### src/rtl/factor_rebuild.sv
// factor_rebuild: multiplies a factor stream back into a product and
// compares it with the latched target, flagging any W-bit overflow.
//
// Ports:
//   clk, reset        rising-edge clock, async active-high reset
//   Start, InA        begin a job (IDLE only), target operand
//   FacValid/FacData/FacLast/FacReady
//                     factor stream handshake; FacLast marks the final factor
//   Busy, Done        job in progress, one-cycle result pulse
//   Match, Ovf        product equals target, sticky overflow
//   Product, FacCnt   low W bits of the product, saturating factor count
module factor_rebuild #(
  parameter int W    = 8,
  parameter int CNTW = 4
) (
  input  logic            clk,
  input  logic            reset,
  input  logic            Start,
  input  logic [W-1:0]    InA,
  input  logic            FacValid,
  input  logic [W-1:0]    FacData,
  input  logic            FacLast,
  output logic            FacReady,
  output logic            Busy,
  output logic            Done,
  output logic            Match,
  output logic            Ovf,
  output logic [W-1:0]    Product,
  output logic [CNTW-1:0] FacCnt
);

  localparam int BW = (W > 1) ? $clog2(W) : 1;

  typedef enum logic [1:0] {
    S_IDLE,
    S_WAIT,
    S_MUL,
    S_DONE
  } state_t;

  state_t          state_q;
  logic [W-1:0]    tgt_q;
  logic [W-1:0]    prod_q;
  logic [W-1:0]    mcand_q;
  logic [W-1:0]    mplier_q;
  logic [2*W-1:0]  acc_q;
  logic [BW-1:0]   bit_q;
  logic            last_q;
  logic            ovf_q;
  logic            match_q;
  logic            done_q;
  logic            busy_q;
  logic [CNTW-1:0] cnt_q;

  logic [2*W-1:0]  pp;
  logic [2*W-1:0]  acc_d;
  logic            step_end;
  logic            ovf_d;
  logic            match_d;

  // One shift-add step; the final step's sum is the new product.
  always_comb begin
    pp = '0;
    if (mplier_q[bit_q]) begin
      pp = {{W{1'b0}}, mcand_q} << bit_q;
    end
    acc_d    = acc_q + pp;
    step_end = (bit_q == BW'(W - 1));
    ovf_d    = ovf_q | (|acc_d[2*W-1:W]);
    match_d  = !ovf_d && (acc_d[W-1:0] == tgt_q);
  end

  always_ff @(posedge clk or posedge reset) begin
    if (reset) begin
      state_q  <= S_IDLE;
      tgt_q    <= '0;
      prod_q   <= {{(W-1){1'b0}}, 1'b1};
      mcand_q  <= '0;
      mplier_q <= '0;
      acc_q    <= '0;
      bit_q    <= '0;
      last_q   <= 1'b0;
      ovf_q    <= 1'b0;
      match_q  <= 1'b0;
      done_q   <= 1'b0;
      busy_q   <= 1'b0;
      cnt_q    <= '0;
    end else begin
      done_q <= 1'b0;
      unique case (state_q)
        S_IDLE: begin
          if (Start) begin
            tgt_q   <= InA;
            prod_q  <= {{(W-1){1'b0}}, 1'b1};
            cnt_q   <= '0;
            ovf_q   <= 1'b0;
            match_q <= 1'b0;
            busy_q  <= 1'b1;
            state_q <= S_WAIT;
          end
        end
        S_WAIT: begin
          if (FacValid) begin
            mcand_q  <= prod_q;
            mplier_q <= FacData;
            acc_q    <= '0;
            bit_q    <= '0;
            last_q   <= FacLast;
            if (!(&cnt_q)) begin
              cnt_q <= cnt_q + CNTW'(1);
            end
            state_q  <= S_MUL;
          end
        end
        S_MUL: begin
          acc_q <= acc_d;
          bit_q <= bit_q + BW'(1);
          if (step_end) begin
            prod_q <= acc_d[W-1:0];
            ovf_q  <= ovf_d;
            if (last_q) begin
              // Match is judged on the values entering DONE.
              match_q <= match_d;
              done_q  <= 1'b1;
              state_q <= S_DONE;
            end else begin
              state_q <= S_WAIT;
            end
          end
        end
        S_DONE: begin
          busy_q  <= 1'b0;
          state_q <= S_IDLE;
        end
        default: begin
          busy_q  <= 1'b0;
          state_q <= S_IDLE;
        end
      endcase
    end
  end

  // Ready is a pure state decode so the sender sees no input-to-output path.
  assign FacReady = (state_q == S_WAIT);
  assign Busy     = busy_q;
  assign Done     = done_q;
  assign Match    = match_q;
  assign Ovf      = ovf_q;
  assign Product  = prod_q;
  assign FacCnt   = cnt_q;

endmodule

### config.mk
export PLATFORM = ihp-sg13g2
export DESIGN_NAME = factor_rebuild
export DESIGN_NICKNAME = d
export VERILOG_FILES = /design/src/rtl/factor_rebuild.sv
export SDC_FILE = /design/constraint.sdc
export NUM_CORES = 1
export LEC_CHECK = 0
export ABC_AREA = 1
export BUFFER_PORTS_ARGS = -buffer_cell sg13g2_buf_2
export CAP_MARGIN = 20
export CELL_PAD_IN_SITES_DETAIL_PLACEMENT = 1
export CELL_PAD_IN_SITES_GLOBAL_PLACEMENT = 2
export CORE_AREA = 17 17 158 147
export DETAILED_ROUTE_END_ITERATION = 16
export DIE_AREA = 0 0 175 164
export GPL_TIMING_DRIVEN = 0
export PLACE_DENSITY = 0.82
export SYNTH_ARGS = -nofsm -noshare
export SYNTH_HDL_FRONTEND = slang
export SYNTH_SLANG_ARGS = --single-unit
### constraint.sdc
create_clock -name clk -period 2.4 [get_ports clk]
set_input_delay 0.24 -clock clk [delete_from_list [all_inputs] [get_ports clk]]
set_output_delay 0.24 -clock clk [all_outputs]
set_load 0.02 [all_outputs]
**After elaboration in Yosys (flattened, before gate mapping)**

Cells that the tools add are included.

- Flip-flop bits (word level): 62
- Bits of input ports: 21
- Word-level logic and storage cells: 76

- Add/sub/neg operators: 3
- Mux-type cells: 30
- Reductions and logical operators: 17
- Shifts and indexed selects: 1
- Equal/unequal tests: 10
- Bitwise operators: 1
- Order comparisons: 1

Operators with widths:

| operator | number |
|---|---|
| $mux 16 | 2 |
| $pmux 16 s2 | 1 |
| $add 16x16->16 | 1 |
| $mux 8 | 2 |
| $pmux 8 s2 | 1 |
| $shl 8x3->16 | 1 |
| $mux 4 | 3 |
| $reduce_and 4->1 | 3 |
| $ne 2x2->1 const B | 5 |
| $mux 1 | 9 |
| $eq 8x8->1 | 1 |
| $mux 2 | 4 |
| $pmux 2 s4 | 1 |
| $pmux 4 s2 | 1 |
| $reduce_and 2->1 | 4 |
| $reduce_bool 2->1 | 4 |
| $reduce_or 8->1 | 1 |
| $pmux 1 s2 | 3 |
| $pmux 3 s2 | 1 |
| $reduce_and 3->1 | 2 |
| $add 4x1->4 const B | 1 |
| $eq 2x2->1 const B | 2 |
| $lt 3x4->1 const B | 1 |
| $add 3x1->3 const B | 1 |
| 8 further kinds | 8 |

**Longest topological paths before layout**

Gate-level depths: netlist of the first run.

- Word-level depth: 11
- Mapped depth: 31

**Worst setup path after synthesis of the first run**

No wires, ideal clock.

- Kind: flip-flop to flip-flop
- Start point: reg bit_q[0]
- End point: reg ovf_q (netlist: Ovf)
- Cell stages (with the launch flop): 29
- Arrival: 2.008 ns
- Data required time: 2.282 ns
- Library setup time: 0.118 ns
- Clock period less this slack: 2.126 ns
- Slack: 0.274 ns
- Path through: dfrbpq_1 > buf_16 > nand2_2 > nor2b_2 > nor2_1 > nand2_1 > nand4_1 > o21ai_1 > nand2_1 > nand2_2 > nand2_2 > nand2_2 > nand2_2 > nand3_1 > nand3_1 > nand2_2 > nand2_2 > nand2_2 > nand2_1 > xnor2_1 > nand2_1 > nor2_1 > nand2_1 > nor2_2 > nand2_2 > nor2_2 > nand2_2 > nand2_2 > nand2_2

- Longest elaborated chain between the ends: 8
- Elaborated cells between the ends (all ways): 12
- Those cells by class: add/sub: 1; eq/ne: 2; shift: 1; mux: 5; bitwise: 1; reduce/logical: 2

Ends and longest elaborated chain:

| element | line | text |
|---|---|---|
| from (decl) | 47 | `logic [BW-1:0] bit_q;` |
| from (signal assigned) | 117 | `bit_q <= bit_q + BW'(1);` |
| $bmux 1 s3 | 64 | `if (mplier_q[bit_q]) begin` |
| $mux 1 (implied by the code) | 64 |  |
| $mux 16 | 64 |  |
| $add 16x16->16 | 67 | `acc_d = acc_q + pp;` |
| $reduce_or 8->1 | 69 | `ovf_d = ovf_q \| (\|acc_d[2*W-1:W]);` |
| $or 1x1->1 | 69 |  |
| $mux 1 | 118 | `if (step_end) begin` |
| $pmux 1 s2 | 90 | `unique case (state_q)` |
| to (signal assigned) | 120 | `ovf_q <= ovf_d;` |
| to (decl) | 49 | `logic ovf_q;` |

Several ways; a longest one is shown, not always the timed one. The select of a mux whose other input is x is not followed.
A chain may end at the register's enable or synchronous reset.

**Worst setup path in the final report of the first run**

- Start point: reg bit_q[1]
- End point: reg ovf_q (netlist: Ovf)

The elaborated chain is that of the path after synthesis.

==> results by group, run 1 <==
Status
  – Status: finished with violations
  – Failing checks: max-fanout violations, negative setup slack

Floorplanning
  – Tapcell Cnt: 0
  – # rows: 33
  – Chip height: ~160 µm
  – Initial core utilization: 0.379
  – Core ar.: about 18000 µm²
  – Die X-Extent: around 180 µm
  – Io pins: 38
  – Die area: approximately 29000 µm²

Yosys
  – Mapped Nets: around 480
  – Synth cell types: 31
  – Post-synth top area cell: dfrbpq_1
  – Top cells by area, synth: dfrbpq_1, nand2_1, o21ai_1
  – Synth top area share: 0.457
  – Synth Flop Type: dfrbpq_1
  – Seq/Total Area, Yosys: 0.457
  – Mapped Cells: roughly 460
  – Top-count cell post-synth: nand2_1
  – Post-synth top cells: nand2_1, dfrbpq_1, o21ai_1, inv_1, nor2_1
  – Register bit total from synthesis: 62
  – Ys Warns: 1
  – Synth Area per Inst: ~14 µm²
  – Cell Area, Synth: ~6600 µm²

Worst setup path
  – WP data required: approximately 2600 ps
  – Crit-path slowest cell: dfrbpq_1
  – R2R depth: 29
  – Startpoint types: flip-flop
  – Crit path max fanout: 8
  – Flop-to-flop setup slack: -2 ps
  – Critical path arrival: approximately 2600 ps
  – Critical Path End Type: flip-flop
  – Crit Path Category: flip-flop to flip-flop
  – Reg-to-Reg Start: bit_q[1]
  – Top cell by count, worst path: nand2_2
  – Highest cell delay on the worst timing path: about 180 ps
  – R2R Path End: Ovf

Clocking
  – CTS buffer count: 17
  – Clock Sinks: 62
  – Clock Latency Late Sink: about 300 ps
  – CTS tree: built
  – CTS Buffer Depth: 2
  – Hold-fix buffers at CTS: 0
  – Clock root cell: buf_8
  – Clk slew on worst S/H paths: around 30 ps
  – H-tree Lvls: 4

Power
  – PwrDens: around 690 nW/µm²
  – VDD IR max: slightly below 0.009 V
  – Leak pwr: 571 nW

STA
  – Max Clock Freq: roughly 420 MHz
  – Final setup TNS: -2.25 ps
  – Max_slew headroom: 0.870
  – RSZ-0062 raised after global routing: yes
  – Max-fanout violation count: 1
  – Tmin final: around 2400 ps
  – Worst setup margin: -2.25 ps
  – Fin. max-slew vios: 0
  – Worst-margin pin slew: ~330 ps
  – Final hold violation count: 0
  – Clock Skews: approximately 11 ps
  – Final-report setup violation count: 1
  – Final Cycle Share: 1.00

Final layout
  – Share of layout cells above drive strength 1: 0.204
  – # diodes: 0
  – Filler Cells Inserted: ~1200
  – Final core occ: 0.478
  – Final Instance Count excl. Fillers: between 500 and 600
  – # nets final: 600
  – Area delta synth->final: 26.1%

Min path
  – Hold endpoint: state_q[0]
  – Worst hold start: FacValid
  – Worst hold stages: 2
  – Hold Crit Class: primary input to flip-flop

Global route
  – GR Overflow Total: 0
  – Largest net degree at the start of global routing: 17
  – Overall Global Routing Usage: 0.0728
  – Antenna violations before repair: 0
  – Vias in the first global route: 3616
  – First-pass GRT wire length: about 23 mm

Placed design
  – Placer Congestion: between 0.4 and 0.5
  – Dpl cells: roughly 520
  – IO Port Bufs: 37
  – Post-DP HPWL: 11.2 mm

Detailed routing
  – DR top layer: Metal4
  – DR WL Metal3: around 6.6 mm
  – DR WL/cell: 26.0 µm
  – Wire length on Metal2: between 8 and 9 mm
  – Drt first-iter violations: 150
  – Vias: 3360
  – Residual DRC: 0
  – Via density: between 5 and 6
  – Metal4 wire length: about 340 µm
  – Final WL: between 15 and 20 mm
  – Final ANT Viol Nets: 0
  – Drt first pass iters: 4

Job
  – Max-cap violations: 0
## where the power goes
part           switching, W  internal (W)
logic               0.00129      0.000984
clock network      0.000386      0.000998
registers          0.000176       0.00196
total               0.00185       0.00394
## critical path, delay by kind of cell (launching register included)
family                    cells  cell delay, ps
DFF                           1             180
xor gates and xnor gates      2             260
buffers and inverters         3             260
and+or+nand+nor              24            1580
## metrics by stage
| stage | total power [W] | instance area [µm²] | hold WS, ps | setup slack [ps] |
|---|---|---|---|---|
| floorplan | 0.00350 | 6650 | 268 | 274 |
| global placement | 0.00397 | 6990 | 279 | -63.1 |
| detailed placement | 0.00408 | 7160 | 287 | -307 |
| CTS | 0.00559 | 8100 | 106 | 0.0273 |
| global route | 0.00616 | 8380 | 79.2 | -169 |
| finish | 0.00579 | 8380 | 113 | -2.25 |
## cell type report
cell class	instances	area [µm²]	share of cell area
clock buffer	17	749	0.0894
timing repair buffer	99	882	0.105
inverter	49	283	0.0338
sequential	62	3040	0.363
buffer	15	189	0.0225
clock inverter	2	10.9	0.00130
multi-input combinational	335	3230	0.385
## logic make-up (layout without fill, tap and decap cells)
family / after synthesis / count (layout) / synth area share
flops: 62 / 62 / 0.457
mux: 20 / 20 / 0.0546
buf+inv: 64 / 182 / 0.0685
simple gates: 224 / 224 / 0.280
xor+xnor: 16 / 16 / 0.0349
compound gates: 75 / 75 / 0.105
## flip-flops by register name (all words and copies together), names as in the netlist, 2 cells and up
name and cells:
mcand_q 8, mplier_q 8, bit_q 3, FacCnt 4, acc_q 16, state_q 2, Product 8, tgt_q 8
## per-layer routing
layer,vias to the layer above,GRT usage
Metal5,-,0
Metal4,0,0
Metal3,49,0.113
Metal1,1769,-
Metal2,1542,0.188
## layout by cell type, fill, tap and decap left out, drive strengths merged, types with 2 or more instances in the layout
| cell | count |
|---|---|
| nand4 | 2 |
| xor2 | 6 |
| nand2 | 115 |
| o21ai | 50 |
| dfrbpq | 62 |
| nor4 | 2 |
| nor2 | 45 |
| xnor2 | 10 |
| inv | 51 |
| buf | 131 |
| and2 | 3 |
| nand2b | 21 |
| nand3 | 17 |
| a22oi | 4 |
| nor3 | 7 |
| a21oi | 20 |
| nor2b | 11 |
| mux2 | 20 |
## worst max path at each step
| stage | endpoint | slack, ps | cells after the start | from |
|---|---|---|---|---|
| 2_1_floorplan | Ovf | 270 | 28 | bit_q[0] |
| 3_3_place_gp | Ovf | -60 | 28 | bit_q[0] |
| 3_5_place_dp | Ovf | -310 | 29 | bit_q[0] |
| 4_1_cts | Match | 0.03 | 30 | bit_q[0] |
| 5_1_grt | Ovf | -170 | 29 | bit_q[0] |
| 6_report | Ovf | -2 | 29 | bit_q[1] |
## timing repair
item                       CTS  global route
pin swaps                   10            21
setup endpoints to repair    7             5
setup buffers               18            20
gates resized for setup     14            23
No activity file was read; power rests on OpenSTA's default activity.
==> run 2, diff against run 1 <==
--- a/config.mk
+++ b/config.mk
@@ -13,8 +13,8 @@
 export CORE_AREA = 17 17 158 147
 export DETAILED_ROUTE_END_ITERATION = 16
 export DIE_AREA = 0 0 175 164
-export GPL_TIMING_DRIVEN = 0
 export PLACE_DENSITY = 0.82
+export SLEW_MARGIN = 20
 export SYNTH_ARGS = -nofsm -noshare
 export SYNTH_HDL_FRONTEND = slang
 export SYNTH_SLANG_ARGS = --single-unit
==> constraint.sdc (replaced) <==
create_clock -name clk -period 2.4 [get_ports clk]
set_input_delay 0.48 -clock clk [delete_from_list [all_inputs] [get_ports clk]]
set_output_delay 0.48 -clock clk [all_outputs]
set_load 0.02 [all_outputs]
==> results by group, run 2 (synthesis gave the netlist of run 1 again) <==
Status
  – Status: finished with violations
  – Failing checks: max-fanout violations

Clocking
  – Clk slew on worst S/H paths: approximately 30 ps
  – CTS tree: built
  – H-tree Lvls: 4
  – Hold-fix buffers at CTS: 0
  – Clock Latency Late Sink: approximately 290 ps
  – Clock Sinks: a little over 60
  – CTS buffer count: 17
  – Clock root cell: buf_8
  – CTS Buffer Depth: 2

Power
  – VDD IR max: roughly 0.007 V
  – PwrDens: between 600 and 700 nW/µm²
  – Leak pwr: ~590 nW

STA
  – Max-fanout violation count: 1
  – Fin. max-slew vios: 0
  – Tmin final: 2270 ps
  – Final Cycle Share: 0.947
  – Worst-margin pin slew: between 200 and 300 ps
  – Final-report setup violation count: 0
  – Max Clock Freq: 440 MHz
  – Final hold violation count: 0
  – Clock Skews: 6.34 ps
  – Max_slew headroom: 0.900

Global route
  – First-pass GRT wire length: 22.0 mm
  – Overall Global Routing Usage: 0.0687
  – Vias in the first global route: 3478
  – Largest net degree at the start of global routing: 17
  – GR Overflow Total: 0
  – Antenna violations before repair: 0

Job
  – Max-cap violations: 0

Min path
  – Hold endpoint: Product[6]
  – Worst hold stages: 2
  – Hold Crit Class: flip-flop to flip-flop
  – Worst hold start: Product[6]

Final layout
  – Commonest non-fill, non-tap cells in the layout: nand2_1, dfrbpq_1, buf_1, o21ai_1, inv_1
  – Post-Layout Inst Area: roughly 8100 µm²
  – Largest register by flop count: acc_q
  – Max reg flops: 16
  – Commonest non-fill, non-tap cell in the layout: nand2_1
  – # diodes: 0
  – Share of layout cells above drive strength 1: 0.188
  – # nets final: roughly 590
  – Area delta synth->final: 22.2%
  – Final core occ: 0.463

Worst setup path
  – Reg-to-Reg Start: bit_q[1]
  – Crit path max fanout: 6
  – Crit Path Category: flip-flop to flip-flop
  – Flop-to-flop setup slack: around 130 ps
  – Top cell by count, worst path: nand2_2
  – Critical path arrival: roughly 2500 ps
  – Crit path from: bit_q[1]
  – Critical Path End Type: flip-flop
  – WP data required: 2580 ps
  – Crit-path slowest cell: dfrbpq_2
  – Highest cell delay on the worst timing path: between 200 and 250 ps
  – R2R Path End: Ovf
  – R2R depth: 30
  – Startpoint types: flip-flop

Detailed routing
  – Via density: slightly below 6
  – Drt first-iter violations: roughly 200
  – Final ANT Viol Nets: 0
  – DR WL/cell: between 20 and 30 µm
  – Vias: 3280
  – Drt first pass iters: 4
  – Final WL: roughly 14 mm
  – Residual DRC: 0

Floorplanning
  – Core ar.: between 15000 and 20000 µm²
  – Initial core utilization: 0.379
  – Die X-Extent: 175 µm
  – Chip height: 164 µm
  – Die area: about 29000 µm²
  – Tapcell Cnt: 0
  – # rows: 33
  – Io pins: 38

Placed design
  – Placed Area: about 7100 µm²
  – Placer Congestion: 0.479
  – Post-DP HPWL: about 11 mm
  – IO Port Bufs: 37
run 2: worst max path at each step:
stage,endpoint,slack [ps]
after floorplan,Ovf,270
after global placement,Ovf,110
after detailed placement,Ovf,30
after CTS,Ovf,1
after global routing,Ovf,-90
final,Ovf,130
run 2: metrics by stage:
stage          instances  setup WS [ps]  setup TNS (ps)  total power (W)  hold slack (ps)
4_1_cts              541          0.989               0          0.00542              304
2_1_floorplan        461            274               0          0.00350              268
6_report             565            128               0          0.00554              303
5_1_grt              565          -88.2            -231          0.00589              318
3_3_place_gp         522            105               0          0.00393              285
3_5_place_dp         522           25.2               0          0.00400              297
run 2: layout make-up:
| cell class | instances | area [µm²] |
|---|---|---|
| clock inverters | 2 | 10.9 |
| inverters | 49 | 276 |
| fillers | 1232 | 9410 |
| multi-input cells | 335 | 3200 |
| repair buffers | 100 | 855 |
| flip-flops and latches | 62 | 3040 |
| clock buffers | 17 | 749 |
run 2: critical path, delay by kind of cell, from the launching register on:
family,cells,cell delay (ps)
compound gates,1,170
buf+inv,1,100
flops,1,230
simple gates,28,1630
run 2: where the power goes:
| group | total (W) | switching [W] | internal [W] |
|---|---|---|---|
| clock network | 0.00138 | 0.000384 | 0.000998 |
| logic | 0.00201 | 0.00119 | 0.000819 |
| registers | 0.00215 | 0.000187 | 0.00196 |
| total | 0.00554 | 0.00176 | 0.00378 |
run 2: per-layer routing:
metal   vias up  share of wire  global-route usage  wire [µm]
Metal1     1736              -                   -          -
Metal2     1513           0.54               0.174       7690
Metal3       31           0.45               0.110       6400
Metal4        0          0.011                   0        163
Metal5        -              0                   0          0
run 2: timing repair:
action	in CTS	in global routing
pin swaps	1	14
setup buffers	0	24
resized for setup	1	20
endpoints found under the setup margin	2	6
==> run 3, diff against run 2 <==
--- a/config.mk
+++ b/config.mk
@@ -10,9 +10,9 @@
 export CAP_MARGIN = 20
 export CELL_PAD_IN_SITES_DETAIL_PLACEMENT = 1
 export CELL_PAD_IN_SITES_GLOBAL_PLACEMENT = 2
-export CORE_AREA = 17 17 158 147
+export CORE_AREA = 17 17 118 196
 export DETAILED_ROUTE_END_ITERATION = 16
-export DIE_AREA = 0 0 175 164
+export DIE_AREA = 0 0 135 213
 export PLACE_DENSITY = 0.82
 export SLEW_MARGIN = 20
 export SYNTH_ARGS = -nofsm -noshare
==> results by group, run 3 (synthesis gave the netlist of run 1 again) <==
Detailed routing
  – DR WL Metal3: roughly 5.3 mm
  – Drt first pass iters: 4
  – Metal4 wire length: about 290 µm
  – DR top layer: Metal4
  – DR WL/cell: between 20 and 30 µm
  – Final ANT Viol Nets: 0
  – Vias: 3321
  – Final WL: 14.6 mm
  – Residual DRC: 0
  – Wire length on Metal2: between 8 and 9 mm
  – Drt first-iter violations: between 150 and 200
  – Via density: 5.83

Worst setup path
  – Crit-path slowest cell: dfrbpq_2
  – WP data required: approximately 2600 ps
  – Worst path bufs/invs: 2
  – Highest cell delay on the worst timing path: ~250 ps
  – Top cell by count, worst path: nand2_2
  – Crit path max fanout: 8
  – Flop-to-flop setup slack: between 10 and 15 ps
  – Crit Path Category: flip-flop to flip-flop
  – Critical Path End Type: flip-flop
  – Startpoint types: flip-flop
  – Crit-path leading delay family: simple AND/OR/NAND/NOR gates
  – R2R Path End: Match
  – Reg-to-Reg Start: bit_q[0]
  – Critical path arrival: roughly 2600 ps
  – R2R depth: 26

Final layout
  – Max reg flops: 16
  – Largest register by flop count: acc_q
  – Area delta synth->final: 22.8%
  – # diodes: 0
  – Share of layout cells above drive strength 1: 0.193
  – Commonest non-fill, non-tap cells in the layout: nand2_1, dfrbpq_1, buf_1, o21ai_1, inv_1
  – # nets final: just under 600
  – Commonest non-fill, non-tap cell in the layout: nand2_1
  – Final Instance Count excl. Fillers: 570

Floorplanning
  – # rows: between 40 and 50
  – Initial core utilization: 0.381
  – Io pins: 38
  – Chip height: 213 µm
  – Die X-Extent: between 100 and 150 µm
  – Die area: 28800 µm²
  – Core ar.: about 17000 µm²
  – Tapcell Cnt: 0

Power
  – Int Pwr: between 0.003 and 0.004 W
  – PwrDens: around 700 nW/µm²
  – VDD IR max: roughly 0.0076 V
  – Combinational fraction of design power: 0.369
  – Total power: approximately 0.0056 W
  – Switching pwr: 0.00178 W
  – Leak pwr: ~570 nW
  – Sequential power share: 0.385
  – Sw frac: 0.319
  – Clk pwr share: 0.246

Status
  – Failing checks: max-fanout violations
  – Status: finished with violations

Placed design
  – Dpl cells: 524
  – Placer Congestion: around 0.48
  – Post-DP HPWL: 11.5 mm
  – IO Port Bufs: 37

Global route
  – GR Overflow Total: 0
  – Vias in the first global route: 3344
  – Overall Global Routing Usage: 0.0718
  – Largest net degree at the start of global routing: 17
  – Antenna violations before repair: 0
  – First-pass GRT wire length: roughly 22 mm

STA
  – Final setup TNS: 0 ps
  – Max_slew headroom: 0.868
  – Final-report setup violation count: 0
  – Clock Skews: 9.35 ps
  – Tmin final: about 2400 ps
  – Fin. max-slew vios: 0
  – Max Clock Freq: around 420 MHz
  – Worst-margin pin slew: about 330 ps
  – Final Cycle Share: 0.994
  – Max-fanout violation count: 1
  – RSZ-0062 raised after global routing: yes
  – Final hold violation count: 0

Clocking
  – Clock Latency Late Sink: 290 ps
  – Clock Sinks: 62
  – H-tree Lvls: 4
  – Clk slew on worst S/H paths: 30 ps
  – CTS Buffer Depth: 2
  – CTS buffer count: 17
  – CTS tree: built
  – Clock root cell: buf_8

Min path
  – Hold endpoint: acc_q[13]
  – Worst hold start: acc_q[13]
  – Worst hold stages: 2
  – Hold Crit Class: flip-flop to flip-flop

Job
  – Max-cap violations: 0
[run 3: what timing repair did]
action,CTS,global route
setup buffers,0,27
resized for setup,2,17
pin swaps,1,23
hold buffers,0,0
hold endpoints to repair,0,0
endpoints found under the setup margin,2,4
[run 3: worst min-delay path, cell delays in order, from the launching register on]
cell and delay, ps:
dfrbpq_1 180, nand2_1 40, o21ai_1 40
[run 3: power by group through the flow]
| stage | Clock, W | Sequential [W] | Combinational (W) |
|---|---|---|---|
| after global placement | 0 | 0.00215 | 0.00181 |
| after detailed placement | 0 | 0.00216 | 0.00186 |
| after global routing | 0.00144 | 0.00219 | 0.00229 |
| after CTS | 0.00140 | 0.00216 | 0.00187 |
| final | 0.00138 | 0.00215 | 0.00206 |
| after floorplan | 0 | 0.00213 | 0.00137 |
[run 3: cell type report]
| type | instances | area, µm² |
|---|---|---|
| multi-input combinational | 335 | 3200 |
| clock buffer | 17 | 749 |
| clock inverter | 2 | 10.9 |
| inverter | 49 | 276 |
| fill | 1259 | 9280 |
| timing repair buffer | 105 | 889 |
| sequential | 62 | 3040 |
[run 3: how the worst max path moves through the flow]
stage,from,end,cells after the start
4_1_cts,bit_q[0],Match,26
2_1_floorplan,bit_q[0],Ovf,28
3_3_place_gp,bit_q[1],Ovf,27
3_5_place_dp,bit_q[0],Match,26
5_1_grt,bit_q[0],Match,26
6_report,bit_q[0],Match,26
[run 3: stage by stage]
step	area, µm²	utilization	setup slack, ps	hold WS, ps
final	8170	0.468	14.7	290
after global placement	7120	0.408	64.9	280
after global routing	8170	0.468	-185	301
after detailed placement	7120	0.408	-45.3	285
after CTS	7880	0.452	19.5	294
after floorplan	6650	-	274	268
[run 3: metal layers]
layer,GRT usage,vias to the layer above
Metal1,-,1745
Metal2,0.199,1527
Metal3,0.0984,49
Metal4,0,0
Metal5,0,-
